==> src/rtl/global_fsm_ctrl_if.sv <==
// Host handshake, task-done inputs and broadcast outputs of the global run controller.
interface global_fsm_ctrl_if #(
   parameter int NUM_TASKS = 4,
   parameter int SCALAR_W  = 32
);
   logic                 ap_start;
   logic                 ap_ready;
   logic                 ap_done;
   logic                 ap_idle;
   logic [SCALAR_W-1:0]  s_seq_len;
   logic [SCALAR_W-1:0]  global_fsm_s_seq_len;
   logic                 global_fsm_ap_start;
   logic                 global_fsm_ap_done;
   logic [NUM_TASKS-1:0] task_is_done;
   logic [31:0]          run_cycles;

   modport master (
      output ap_start, s_seq_len, task_is_done,
      input  ap_ready, ap_done, ap_idle, global_fsm_s_seq_len,
             global_fsm_ap_start, global_fsm_ap_done, run_cycles
   );

   modport slave (
      input  ap_start, s_seq_len, task_is_done,
      output ap_ready, ap_done, ap_idle, global_fsm_s_seq_len,
             global_fsm_ap_start, global_fsm_ap_done, run_cycles
   );
endinterface

==> src/rtl/global_fsm_ctrl.sv <==
// Global run controller: start accepted in IDLE, LAUNCH 1 cycle, RUN until all tasks done, FINISH 1 cycle; no backpressure.
// Registered outputs; run_cycles is live only when GLOBAL_FSM_CYCLE_COUNT_EN is defined, otherwise tied to 0.
module global_fsm_ctrl #(
   parameter int NUM_TASKS = 4,
   parameter int SCALAR_W  = 32
) (
   input  logic              ap_clk,
   input  logic              ap_rst_n,
   global_fsm_ctrl_if.slave  bus
);
   typedef enum logic [1:0] {IDLE, LAUNCH, RUN, FINISH} state_t;

   state_t               state;
   state_t               state_nxt;
   logic                 ready_nxt;
   logic                 done_nxt;
   logic                 idle_nxt;
   logic                 ready_q;
   logic                 done_q;
   logic                 idle_q;
   logic [SCALAR_W-1:0]  seq_len_q;
   logic [NUM_TASKS-1:0] task_done;
   logic                 all_done;
   logic                 start_acc;

   assign task_done = bus.task_is_done;
   // Only the same-cycle AND of every task counts; earlier partial completions are not latched.
   assign all_done  = &task_done;
   assign start_acc = (state == IDLE) && bus.ap_start;

   always_comb begin
      state_nxt = state;
      case (state)
         IDLE:    if (bus.ap_start) state_nxt = LAUNCH;
         LAUNCH:  state_nxt = RUN;
         RUN:     if (all_done) state_nxt = FINISH;
         FINISH:  state_nxt = IDLE;
         default: state_nxt = IDLE;
      endcase
      ready_nxt = (state_nxt == LAUNCH);
      done_nxt  = (state_nxt == FINISH);
      idle_nxt  = (state_nxt == IDLE);
   end

   always_ff @(posedge ap_clk or negedge ap_rst_n) begin
      if (!ap_rst_n) begin
         state     <= IDLE;
         ready_q   <= 1'b0;
         done_q    <= 1'b0;
         idle_q    <= 1'b1;
         seq_len_q <= '0;
      end else begin
         state   <= state_nxt;
         ready_q <= ready_nxt;
         done_q  <= done_nxt;
         idle_q  <= idle_nxt;
         if (start_acc) begin
            seq_len_q <= bus.s_seq_len;
         end
      end
   end

   assign bus.ap_ready             = ready_q;
   assign bus.ap_done              = done_q;
   assign bus.ap_idle              = idle_q;
   assign bus.global_fsm_ap_start  = ready_q;
   assign bus.global_fsm_ap_done   = done_q;
   assign bus.global_fsm_s_seq_len = seq_len_q;

`ifdef GLOBAL_FSM_CYCLE_COUNT_EN
   logic [31:0] cyc_cnt;
   logic [31:0] cyc_cnt_inc;
   logic [31:0] run_cycles_q;

   assign cyc_cnt_inc = (cyc_cnt == 32'hFFFF_FFFF) ? cyc_cnt : cyc_cnt + 32'd1;

   // The snapshot includes the final RUN cycle, so it takes the incremented value.
   always_ff @(posedge ap_clk or negedge ap_rst_n) begin
      if (!ap_rst_n) begin
         cyc_cnt      <= '0;
         run_cycles_q <= '0;
      end else begin
         if (start_acc) begin
            cyc_cnt <= '0;
         end else if (state == LAUNCH || state == RUN) begin
            cyc_cnt <= cyc_cnt_inc;
         end
         if (state == RUN && all_done) begin
            run_cycles_q <= cyc_cnt_inc;
         end
      end
   end

   assign bus.run_cycles = run_cycles_q;
`else
   assign bus.run_cycles = 32'd0;
`endif

endmodule

==> src/flat_wrapper.sv <==
// flat-port wrapper written by rule: the top's interface ports become plain ports
module global_fsm_ctrl_flat 
#(
   parameter int NUM_TASKS = 4,
   parameter int SCALAR_W  = 32
)
  (ap_clk, ap_rst_n, bus_ap_start, bus_s_seq_len, bus_task_is_done, bus_ap_ready, bus_ap_done, bus_ap_idle, bus_global_fsm_s_seq_len, bus_global_fsm_ap_start, bus_global_fsm_ap_done, bus_run_cycles);
  global_fsm_ctrl_if #(.NUM_TASKS(NUM_TASKS), .SCALAR_W(SCALAR_W)) bus_i ();
  input  logic ap_clk;
  input  logic ap_rst_n;
  input wire logic [$bits(bus_i.ap_start)-1:0] bus_ap_start;
  input wire logic [$bits(bus_i.s_seq_len)-1:0] bus_s_seq_len;
  input wire logic [$bits(bus_i.task_is_done)-1:0] bus_task_is_done;
  output wire logic [$bits(bus_i.ap_ready)-1:0] bus_ap_ready;
  output wire logic [$bits(bus_i.ap_done)-1:0] bus_ap_done;
  output wire logic [$bits(bus_i.ap_idle)-1:0] bus_ap_idle;
  output wire logic [$bits(bus_i.global_fsm_s_seq_len)-1:0] bus_global_fsm_s_seq_len;
  output wire logic [$bits(bus_i.global_fsm_ap_start)-1:0] bus_global_fsm_ap_start;
  output wire logic [$bits(bus_i.global_fsm_ap_done)-1:0] bus_global_fsm_ap_done;
  output wire logic [$bits(bus_i.run_cycles)-1:0] bus_run_cycles;
  assign bus_i.ap_start = bus_ap_start;
  assign bus_i.s_seq_len = bus_s_seq_len;
  assign bus_i.task_is_done = bus_task_is_done;
  assign bus_ap_ready = bus_i.ap_ready;
  assign bus_ap_done = bus_i.ap_done;
  assign bus_ap_idle = bus_i.ap_idle;
  assign bus_global_fsm_s_seq_len = bus_i.global_fsm_s_seq_len;
  assign bus_global_fsm_ap_start = bus_i.global_fsm_ap_start;
  assign bus_global_fsm_ap_done = bus_i.global_fsm_ap_done;
  assign bus_run_cycles = bus_i.run_cycles;
  global_fsm_ctrl #(.NUM_TASKS(NUM_TASKS), .SCALAR_W(SCALAR_W)) u_core (.ap_clk(ap_clk), .ap_rst_n(ap_rst_n), .bus(bus_i));
endmodule
==> config.mk <==
export PLATFORM = asap7
export DESIGN_NAME = global_fsm_ctrl_flat
export DESIGN_NICKNAME = d
export VERILOG_FILES = /design/src/rtl/global_fsm_ctrl_if.sv /design/src/rtl/global_fsm_ctrl.sv /design/src/flat_wrapper.sv
export SDC_FILE = /design/constraint.sdc
export NUM_CORES = 1
export LEC_CHECK = 0
export BUFFER_PORTS_ARGS = -buffer_cell BUFx2_ASAP7_75t_R
export CORE_UTILIZATION = 37
export CORNER = BC
export CTS_CLUSTER_DIAMETER = 15
export DETAILED_ROUTE_END_ITERATION = 16
export PLACE_DENSITY = 0.68
export RECOVER_POWER = 25
export SLEW_MARGIN = 20
export SYNTH_ARGS = -nofsm -noshare
export SYNTH_HDL_FRONTEND = slang
export SYNTH_SLANG_ARGS = --single-unit
==> constraint.sdc <==
# times in ps, capacitances in fF
create_clock -name ap_clk -period 277 [get_ports ap_clk]
set_clock_uncertainty 20 [all_clocks]
set_input_delay 69.25 -clock ap_clk [delete_from_list [all_inputs] [get_ports ap_clk]]
set_output_delay 69.25 -clock ap_clk [all_outputs]
set_load 3 [all_outputs]
==> flow_summary_export.csv, run 1 <==
group,metric,value,unit
power_and_ir_drop,ir_drop,4059,uV
timing,tightest_slew,121.6,ps
cells_and_area,area.growth.synth_to_final,29.40,%
yosys,synth_seq_area_share,54.29,%
timing,maxSlewHeadroom,61.99,%
floorplanning,core-area,67.36,um2
drt,highest_layer,"M5",
clock_tree,clock_latency,37,ps
timing,fin_crit_sh,74.61,%
critical_path,required,291,ps
timing,rsz0062_at_grt,"no",
clock_tree,htreeDepth,2,
yosys,syn_area,25.84,um2
yosys,synth_xor_area_share,0.6208,%
min_path,hold_depth,2,
critical_path,path_cells,"NAND3x2, INVx4, AND2x2, AO21x2",
critical_path,startpoint_type,"flop",
floorplanning,pin_count,108,
drt,routedWlPerCell,1.362,um
yosys,syn_area_per_cell,0.1389,um2
yosys,synthSimpleGateAreaFrac,13.37,%
yosys,yosysUniqueCellTypes,18,
timing,hold_viol_final,0,
floorplanning,die_area,107.2,um2
drt,ant_nets,0,
yosys,syn_inst,186,
floorplanning,start_util,38.36,%
timing,setup_ws,70.34,ps
critical_path,worst_setup_path_end_kind,"flop",
yosys,synth_comb_area_leader,"buffers and inverters",
critical_path,setup.worst_path.start,"u_core.state[0]$_DFF_PN0_",
power_and_ir_drop,power_density,28280,nW/um2
drt,routed_wl,485,um
min_path,min_from,"u_core.bus.global_fsm_s_seq_len[22]$_DFFE_PN0P_",
clock_tree,clockRootBuffer,"BUFx2",
yosys,ys_warn_count,1,
critical_path,cp.arrival,221,ps
min_path,hold_end,"u_core.bus.global_fsm_s_seq_len[22]$_DFFE_PN0P_",
clock_tree,cts_tree,"done",
min_path,min_path_type,"reg -> reg",
critical_path,r2r_setup_slack,70,ps
drt,wl_m2,164,um
floorplanning,dieWidth,10.36,um
yosys,synth-adder-area-share,0,%
timing,maxClockFrequency,4839,MHz
placement,place_ws,54.03,ps
drt,wl_m4,56,um
grt,grt_pass1_wl,801,um
drt,drc_errors,0,
clock_tree,clkTransAtPathRegs,22,ps
clock_tree,cts_sinks,37,
drt,num_vias,1740,
critical_path,rr_worst_depth,4,
drt,drt_iter0_drc,10,
cells_and_area,fin_nets,335,
clock_tree,postCtsSetupBuffers,0,
grt,grt_pass1_vias,1842,
timing,fin_setup_tns,0,ps
critical_path,critPathMaxFanout,35,
grt,grt_max_degree,38,
floorplanning,die_h,10.36,um
run_status,status,"finished clean",
clock_tree,cts_buffer_depth,2,
clock_tree,cts_resized,0,
timing,setup_viol,0,
critical_path,timing.rr.end,"u_core.bus.global_fsm_s_seq_len[16]$_DFFE_PN0P_",
yosys,synth_compound_area_share,12.36,%
drt,wl_m3,217,um
power_and_ir_drop,p_leak,14.26,nW
cells_and_area,antenna_cells,0,
grt,grtUsageTotal,5.755,%
cells_and_area,drive_gt1_share,49.32,%
critical_path,slowest_stage,"DFFASRHQNx1",
critical_path,critical_path_class,"reg -> reg",
placement,hpwl,388.8,um
critical_path,timing.rr.start,"u_core.state[0]$_DFF_PN0_",
timing,slew_violations,0,
drt,viasPerCell,4.888,
placement,gp_congestion,0.5121,
clock_tree,cts_hold_buf,0,
yosys,synth_seq_cells,37,
floorplanning,rows,30,
clock_tree,cts_buffers,5,
job,drv_cap,0,
grt,grt_overflow,0,
critical_path,critPathMaxStageDelay,57,ps
placement,portBuffers,75,
drt,drt_pass1_iterations,3,
timing,fin_crit,206.7,ps
synth_stat cells:
master	number	share of area [%]
NAND3x2	1	1.1
XOR2x2	1	0.62
AND4x1	1	0.40
AO21x1	5	1.7
BUFx12f	1	1.0
AND2x2	29	9.8
INVx4	1	0.34
DFFASRHQNx1	37	54
OA21x2	3	1.2
TIELOx1	1	0.17
TIEHIx1	1	0.17
NOR2x1	1	0.34
BUFx2	37	10
AO21x2	24	9.5
INVx1	36	6.1
BUFx6f	2	1.1
AND3x1	1	0.34
OR2x2	4	1.4
worst max path at each step:
| stage | to | slack (ps) | cells past startpoint |
|---|---|---|---|
| after CTS | u_core.bus.global_fsm_s_seq_len[16]$_DFFE_PN0P_ | 75 | 4 |
| final | u_core.bus.global_fsm_s_seq_len[16]$_DFFE_PN0P_ | 70 | 4 |
| after detailed placement | u_core.bus.global_fsm_s_seq_len[16]$_DFFE_PN0P_ | 54 | 5 |
| after floorplan | u_core.bus.global_fsm_s_seq_len[19]$_DFFE_PN0P_ | 100 | 4 |
| after global placement | u_core.bus.global_fsm_s_seq_len[16]$_DFFE_PN0P_ | 54 | 5 |
| after global routing | u_core.bus.global_fsm_s_seq_len[16]$_DFFE_PN0P_ | 64 | 4 |
sequential cells by signal, indices dropped and copies added, names as in the netlist:
signal / count
u_core.bus.ap_ready: 1
u_core.state: 2
u_core.bus.ap_idle: 1
u_core.bus.ap_done: 1
u_core.bus.global_fsm_s_seq_len: 32
per-stage QoR:
stage / total power, mW / hold slack [ps] / instances / area [um2] / util, %
after floorplan: 0.7383 / 23.46 / 253 / 28.77 / -
after global placement: 0.8471 / 28.19 / 349 / 32.82 / 48.72
after detailed placement: 0.8513 / 28.25 / 349 / 32.82 / 48.72
after CTS: 0.9549 / 28.78 / 356 / 33.43 / 49.63
after global routing: 0.9837 / 29.87 / 356 / 33.43 / 49.63
final: 0.9455 / 27.99 / 356 / 33.43 / 49.63
area by class of cell:
class	count	area, um2
Sequential cell	37	14.03
Multi-Input combinational cell	70	6.809
Inverter	37	1.662
Timing Repair Buffer	76	5.555
Fill cell	390	33.93
Clock buffer	7	0.6124
Tap cell	60	1.750
Tie cell	69	3.018
logic make-up (layout without fill, tap and decap cells):
kind of cell	after synthesis	in the layout
AOI/OAI and AO/OA	32	32
xor gates and xnor gates	1	1
buffers and inverters	77	120
DFF	37	37
other	2	69
and+or+nand+nor	37	37
cell usage in the layout (no fill, tap or decap), drive strengths merged:
cell type | synthesis | final
NOR2 | 1 | 1
AO21 | 29 | 29
OA21 | 3 | 3
TIEHI | 1 | 37
DFFASRHQN | 37 | 37
AND3 | 1 | 1
AND4 | 1 | 1
OR2 | 4 | 4
AND2 | 29 | 29
NAND3 | 1 | 1
BUF | 40 | 83
INV | 37 | 37
XOR2 | 1 | 1
TIELO | 1 | 32
worst max-delay path, delay by kind of cell, from the launching register on:
kind / cells / cell delay, ps
flip-flops: 1 / 57
buffers and inverters: 1 / 32
AND/OR/NAND/NOR: 2 / 64
AO/OA/AOI/OAI: 1 / 18
routing by layer:
| layer | track usage, % | vias to the layer above |
|---|---|---|
| M1 | - | 663 |
| M7 | 0 | - |
| M5 | 3.327 | 0 |
| M2 | 10.92 | 870 |
| M6 | 0 | 0 |
| M3 | 10.93 | 143 |
| M4 | 3.310 | 64 |
power by group:
part / switching (mW) / leakage (nW) / internal (mW)
combinational: 0.252 / 9.61 / 0.223
clock: 0.0607 / 0.413 / 0.0451
sequential: 0.0343 / 4.23 / 0.330
No activity file was read; power rests on OpenSTA's default activity.
==> run 2, diff against run 1 <==
==> constraint.sdc (replaced) <==
# times in ps, capacitances in fF
create_clock -name ap_clk -period 200 [get_ports ap_clk]
set_clock_uncertainty 20 [all_clocks]
set_input_delay 50 -clock ap_clk [delete_from_list [all_inputs] [get_ports ap_clk]]
set_output_delay 50 -clock ap_clk [all_outputs]
set_load 3 [all_outputs]
==> run 2 against run 1 <==
Critical path type is now reg -> out. First-iteration DRC count up 100%. Sequential cell count is the same. Sequential power is 38% higher. Via count up 0.17%. Wire length rose by 0.21%. Final area grew 0.70%. Register-to-register slack worse by 45 ps. Non-clock buffer count increased by 3. Core utilization up 0.35 points. Clock power grew 37%.
==> flow_summary_export.csv, run 2 (synthesized netlist as in run 1, its figures left out) <==
group,metric,value,unit
grt,grtUsageTotal,5.630,%
critical_path,critPathMaxStageDelay,42,ps
cells_and_area,post-route-util,49.98,%
critical_path,setup.worst_path.start,"u_core.bus.global_fsm_s_seq_len[22]$_DFFE_PN0P_",
clock_tree,cts_sinks,37,
cells_and_area,fin_nets,338,
clock_tree,clkTransAtPathRegs,22,ps
timing,fin_crit_sh,88.81,%
floorplanning,rows,30,
floorplanning,pin_count,108,
power_and_ir_drop,ir_drop,4960,uV
floorplanning,core-area,67.36,um2
critical_path,timing.rr.start,"u_core.state[0]$_DFF_PN0_",
drt,drt_iter0_drc,20,
cells_and_area,fill_cells,395,
job,drv_cap,0,
grt,grt_pass1_vias,1765,
critical_path,cp_num_buf_inv,2,
clock_tree,cts_tree,"done",
grt,grt_pass1_wl,767,um
timing,rsz0062_at_grt,"no",
critical_path,slowest_stage,"DFFASRHQNx1",
placement,hpwl,387.5,um
grt,grt_overflow,0,
critical_path,critPathMaxFanout,2,
timing,maxSlewHeadroom,78.49,%
power_and_ir_drop,switchingPower,0.4814,mW
clock_tree,postCtsSetupBuffers,0,
cells_and_area,ff_latch_area,14.03,um2
critical_path,cp_top_family,"flip-flops",
placement,portBuffers,75,
clock_tree,cts_buffer_depth,2,
drt,drt_pass1_iterations,4,
drt,viasPerCell,4.855,
cells_and_area,largest_reg_flops,32,
power_and_ir_drop,clock_power_share,11.0,%
run_status,status,"finished clean",
grt,grt_max_degree,36,
power_and_ir_drop,p_int,0.8318,mW
critical_path,cp.arrival,108,ps
cells_and_area,multi_input_comb_area,6.809,um2
drt,routed_wl,486,um
critical_path,critical_path_class,"reg -> out",
power_and_ir_drop,power_frac_seq,38.4,%
timing,slew_violations,0,
drt,routedWlPerCell,1.354,um
clock_tree,clock_latency,36,ps
critical_path,required,130,ps
critical_path,startpoint_type,"flop",
floorplanning,die_area,107.2,um2
timing,hold_viol_final,0,
floorplanning,start_util,38.36,%
placement,gp_congestion,0.5031,
power_and_ir_drop,p_comb_share,50.6,%
clock_tree,htreeDepth,2,
timing,fin_crit,177.6,ps
power_and_ir_drop,p_sw_share,36.66,%
cells_and_area,layout_commonest_cell,"BUFx2",
floorplanning,die_h,10.36,um
drt,drc_errors,0,
critical_path,path_cells,"INVx1, BUFx2",
floorplanning,dieWidth,10.36,um
timing,tightest_slew,68.85,ps
cells_and_area,drive_gt1_share,49.83,%
critical_path,worst_setup_path_end_kind,"primary output",
power_and_ir_drop,power_density,39010,nW/um2
timing,fin_setup_tns,0,ps
clock_tree,cts_buffers,5,
min_path,min_path_type,"in -> async",
cells_and_area,final_cell_mix,"BUFx2, DFFASRHQNx1, TIEHIx1, INVx1, TIELOx1",
cells_and_area,area.growth.synth_to_final,30.30,%
drt,num_vias,1743,
timing,maxClockFrequency,5630,MHz
cells_and_area,antenna_cells,0,
clock_tree,clockRootBuffer,"BUFx2",
drt,ant_nets,0,
timing,setup_viol,0,
power_and_ir_drop,p_leak,14.45,nW
==> run 2: power by group through the flow <==
stage / registers [mW] / logic, mW / clock network [mW]
global placement: 0.512 / 0.666 / 0
finish: 0.504 / 0.664 / 0.145
detailed placement: 0.514 / 0.670 / 0
CTS: 0.505 / 0.673 / 0.149
floorplan: 0.510 / 0.513 / 0
global route: 0.509 / 0.697 / 0.156
==> run 2: layout make-up <==
type | count | share of cell area [%]
clock buffer | 7 | 1.819
inverter | 37 | 4.937
multi-input combinational | 70 | 20.23
sequential | 37 | 41.66
tap | 60 | 5.197
tie | 69 | 8.965
timing repair buffer | 79 | 17.19
==> run 2: timing repair <==
action | 4_1_cts | 5_1_grt
resized for setup | 0 | 0
hold buffers | 1 | 0
endpoints found under the hold margin | 4 | 0
==> run 2: final timing paths <==
path | slack, ps | depth (start not counted) | end
worst min-delay path | 9 | 2 | u_core.state[1]$_DFF_PN0_
worst max-delay path | 22 | 2 | bus_global_fsm_s_seq_len[22]
max in group asynchronous | 85 | 3 | u_core.bus.global_fsm_s_seq_len[20]$_DFFE_PN0P_
worst max register to register | 26 | 4 | u_core.bus.global_fsm_s_seq_len[19]$_DFFE_PN0P_
worst min register to register | 28 | 2 | u_core.bus.global_fsm_s_seq_len[21]$_DFFE_PN0P_
min in group ap_clk | 13 | 3 | u_core.bus.ap_done$_DFF_PN0_
==> run 2: routing by layer <==
layer | up-vias | GRT usage, % | routed length, um
M3 | 135 | 10.79 | 220
M6 | 0 | 0 | 0
M2 | 875 | 9.993 | 160
M7 | - | 0 | 0
M1 | 669 | - | -
M5 | 0 | 3.327 | 46
M4 | 64 | 3.793 | 57
==> run 2: per-stage QoR <==
stage               power (mW)  std cells  setup WS, ps  hold slack [ps]  cell area, um2
floorplan                1.023        253         32.87            4.208           28.77
global placement         1.179        351         20.60            28.00           33.05
detailed placement       1.184        351         19.05            27.75           33.05
CTS                      1.327        359         20.44            10.67           33.74
global route             1.363        359         16.19            6.911           33.67
finish                   1.313        359         22.38            9.280           33.67
==> run 3, diff against run 2 <==
--- a/config.mk
+++ b/config.mk
@@ -10,8 +10,8 @@
 export CORNER = BC
 export CTS_CLUSTER_DIAMETER = 15
 export DETAILED_ROUTE_END_ITERATION = 16
-export PLACE_DENSITY = 0.68
-export RECOVER_POWER = 25
+export PLACE_DENSITY = 0.7
+export RECOVER_POWER = 50
 export SLEW_MARGIN = 20
 export SYNTH_ARGS = -nofsm -noshare
 export SYNTH_HDL_FRONTEND = slang
==> constraint.sdc (replaced) <==
# times in ps, capacitances in fF
create_clock -name ap_clk -period 150 [get_ports ap_clk]
set_clock_uncertainty 20 [all_clocks]
set_input_delay 37.5 -clock ap_clk [delete_from_list [all_inputs] [get_ports ap_clk]]
set_output_delay 37.5 -clock ap_clk [all_outputs]
set_load 3 [all_outputs]
==> run 3 against run 2 <==
The flow now finishes with violations (setup timing). Wire length grew 18%. Register-to-register slack worse by 43 ps. Setup slack got worse by 39 ps. Sequential power is 33% higher. Cell count is 14% higher. Sequential cell count stayed put. Largest cell class unchanged.
==> flow_summary_export.csv, run 3 (synthesized netlist as in run 1, its figures left out) <==
group,metric,value,unit
critical_path,crit_end,"u_core.bus.global_fsm_s_seq_len[30]$_DFFE_PN0P_",
run_status,violations,"setup timing",
clock_tree,cts_buffers,5,
timing,setup_viol,70,
clock_tree,cts_buffer_depth,2,
floorplanning,start_util,38.36,%
floorplanning,rows,30,
cells_and_area,multi_input_comb_area,7.975,um2
min_path,min_path_type,"in -> reg",
clock_tree,clockRootBuffer,"BUFx2",
floorplanning,core-area,67.36,um2
floorplanning,dieWidth,10.36,um
power_and_ir_drop,ir_drop,9190,uV
power_and_ir_drop,power,2.151,mW
critical_path,slowest_stage,"DFFASRHQNx1",
clock_tree,clock_latency,38,ps
grt,grt_overflow,0,
drt,num_vias,1948,
grt,grt_pass1_vias,1898,
power_and_ir_drop,power_density,53990,nW/um2
timing,fin_crit_sh,111.3,%
timing,setup_ws,-16.97,ps
drt,viasPerCell,4.775,
critical_path,critical_path_class,"reg -> reg",
clock_tree,htreeDepth,2,
critical_path,critPathMaxStageDelay,53,ps
placement,portBuffers,75,
grt,grtUsageTotal,6.375,%
critical_path,r2r_setup_slack,-17,ps
floorplanning,die_h,10.36,um
placement,hpwl,395.8,um
drt,routed_wl,574,um
timing,fin_crit,167.0,ps
cells_and_area,antenna_cells,0,
cells_and_area,largest_reg_flops,32,
grt,grt_max_degree,21,
critical_path,timing.rr.end,"u_core.bus.global_fsm_s_seq_len[30]$_DFFE_PN0P_",
critical_path,worst_setup_path_end_kind,"flop",
cells_and_area,area.growth.synth_to_final,54.23,%
timing,hold_viol_final,0,
critical_path,worst-path-stages,5,
timing,hold_ws,1.526,ps
drt,drt_iter0_drc,18,
critical_path,cp.arrival,182,ps
timing,maxSlewHeadroom,80.52,%
timing,slew_violations,0,
cells_and_area,layout_commonest_cell,"BUFx2",
drt,ant_nets,0,
cells_and_area,final_cell_mix,"BUFx2, BUFx3, DFFASRHQNx1, TIEHIx1, INVx1",
critical_path,rr_worst_depth,5,
timing,maxClockFrequency,5989,MHz
cells_and_area,fin_nets,386,
run_status,status,"finished with violations",
drt,drc_errors,0,
critical_path,critPathMaxFanout,9,
job,drv_cap,0,
drt,routedWlPerCell,1.407,um
timing,tightest_slew,62.33,ps
grt,grt_pass1_wl,866,um
clock_tree,cts_sinks,37,
critical_path,path_cells,"NAND3x2, BUFx6f, INVx8, AND2x4, AO21x2",
critical_path,timing.rr.start,"u_core.state[0]$_DFF_PN0_",
drt,drt_pass1_iterations,3,
critical_path,startpoint_type,"flop",
placement,place_ws,-16.15,ps
clock_tree,clkTransAtPathRegs,25,ps
critical_path,cp_num_buf_inv,2,
critical_path,cp_top_family,"flip-flops",
cells_and_area,ff_latch_area,14.03,um2
cells_and_area,fill_cells,382,
power_and_ir_drop,p_leak,20.45,nW
floorplanning,die_area,107.2,um2
critical_path,required,165,ps
floorplanning,pin_count,108,
cells_and_area,drive_gt1_share,56.90,%
placement,gp_congestion,0.5245,
clock_tree,cts_tree,"done",
timing,rsz0062_at_grt,"yes",
critical_path,setup.worst_path.start,"u_core.state[0]$_DFF_PN0_",
==> run 3: what timing repair did <==
item                                   CTS  global route
pin swaps                                1             3
setup endpoints to repair               70            72
gates resized for setup                 40            24
hold buffers                             6            15
gates cloned                             2             1
setup buffers                           16             7
endpoints found under the hold margin   10            15
==> run 3: power by group <==
part           switching [mW]  internal, mW  total [mW]
Sequential             0.0595         0.610       0.669
Clock                   0.119         0.149       0.269
Combinational           0.552         0.661        1.21
==> run 3: metal layers <==
layer | wire length [um] | GRT usage (%) | vias to the layer above
M7 | 0 | 0 | -
M6 | 0 | 0 | 0
M5 | 40 | 3.172 | 0
M4 | 68 | 3.607 | 58
M3 | 267 | 12.28 | 148
M2 | 198 | 12.43 | 976
M1 | - | - | 766
==> run 3: worst min path at each step <==
| stage | startpoint | endpoint | cells past startpoint |
|---|---|---|---|
| 2_1_floorplan | ap_rst_n | u_core.bus.ap_idle$_DFF_PN1_ | 0 |
| 3_3_place_gp | ap_rst_n | u_core.bus.ap_done$_DFF_PN0_ | 1 |
| 3_5_place_dp | ap_rst_n | u_core.bus.global_fsm_s_seq_len[19]$_DFFE_PN0P_ | 1 |
| 4_1_cts | bus_s_seq_len[23] | u_core.bus.global_fsm_s_seq_len[23]$_DFFE_PN0P_ | 3 |
| 5_1_grt | bus_s_seq_len[3] | u_core.bus.global_fsm_s_seq_len[3]$_DFFE_PN0P_ | 3 |
| 6_report | bus_s_seq_len[24] | u_core.bus.global_fsm_s_seq_len[24]$_DFFE_PN0P_ | 3 |
==> run 3: cell type report <==
class / count / share of cell area, %
sequential: 37 / 35.20
timing repair buffer: 125 / 25.58
multi-input combinational: 70 / 20.01
tie: 69 / 7.574
tap: 60 / 4.391
inverter: 37 / 4.318
clock buffer: 8 / 2.378
timing repair inverter: 2 / 0.5488
==> run 3: worst reg2reg max path: stages, from the launching register on <==
cell and delay (ps):
DFFASRHQNx1 53, NAND3x2 24, BUFx6f 20, INVx8 9
AND2x4 21, AO21x2 17
==> run 3: metrics by stage <==
step	instance area [um2]	setup TNS, ps	instances	util (%)
after floorplan	29.04	-332.8	253	-
after CTS	37.31	-920.4	386	55.39
after global placement	33.61	-315.6	354	49.89
final	39.85	-982.2	408	59.16
after global routing	39.85	-1307	408	59.16
after detailed placement	33.61	-350.9	354	49.89
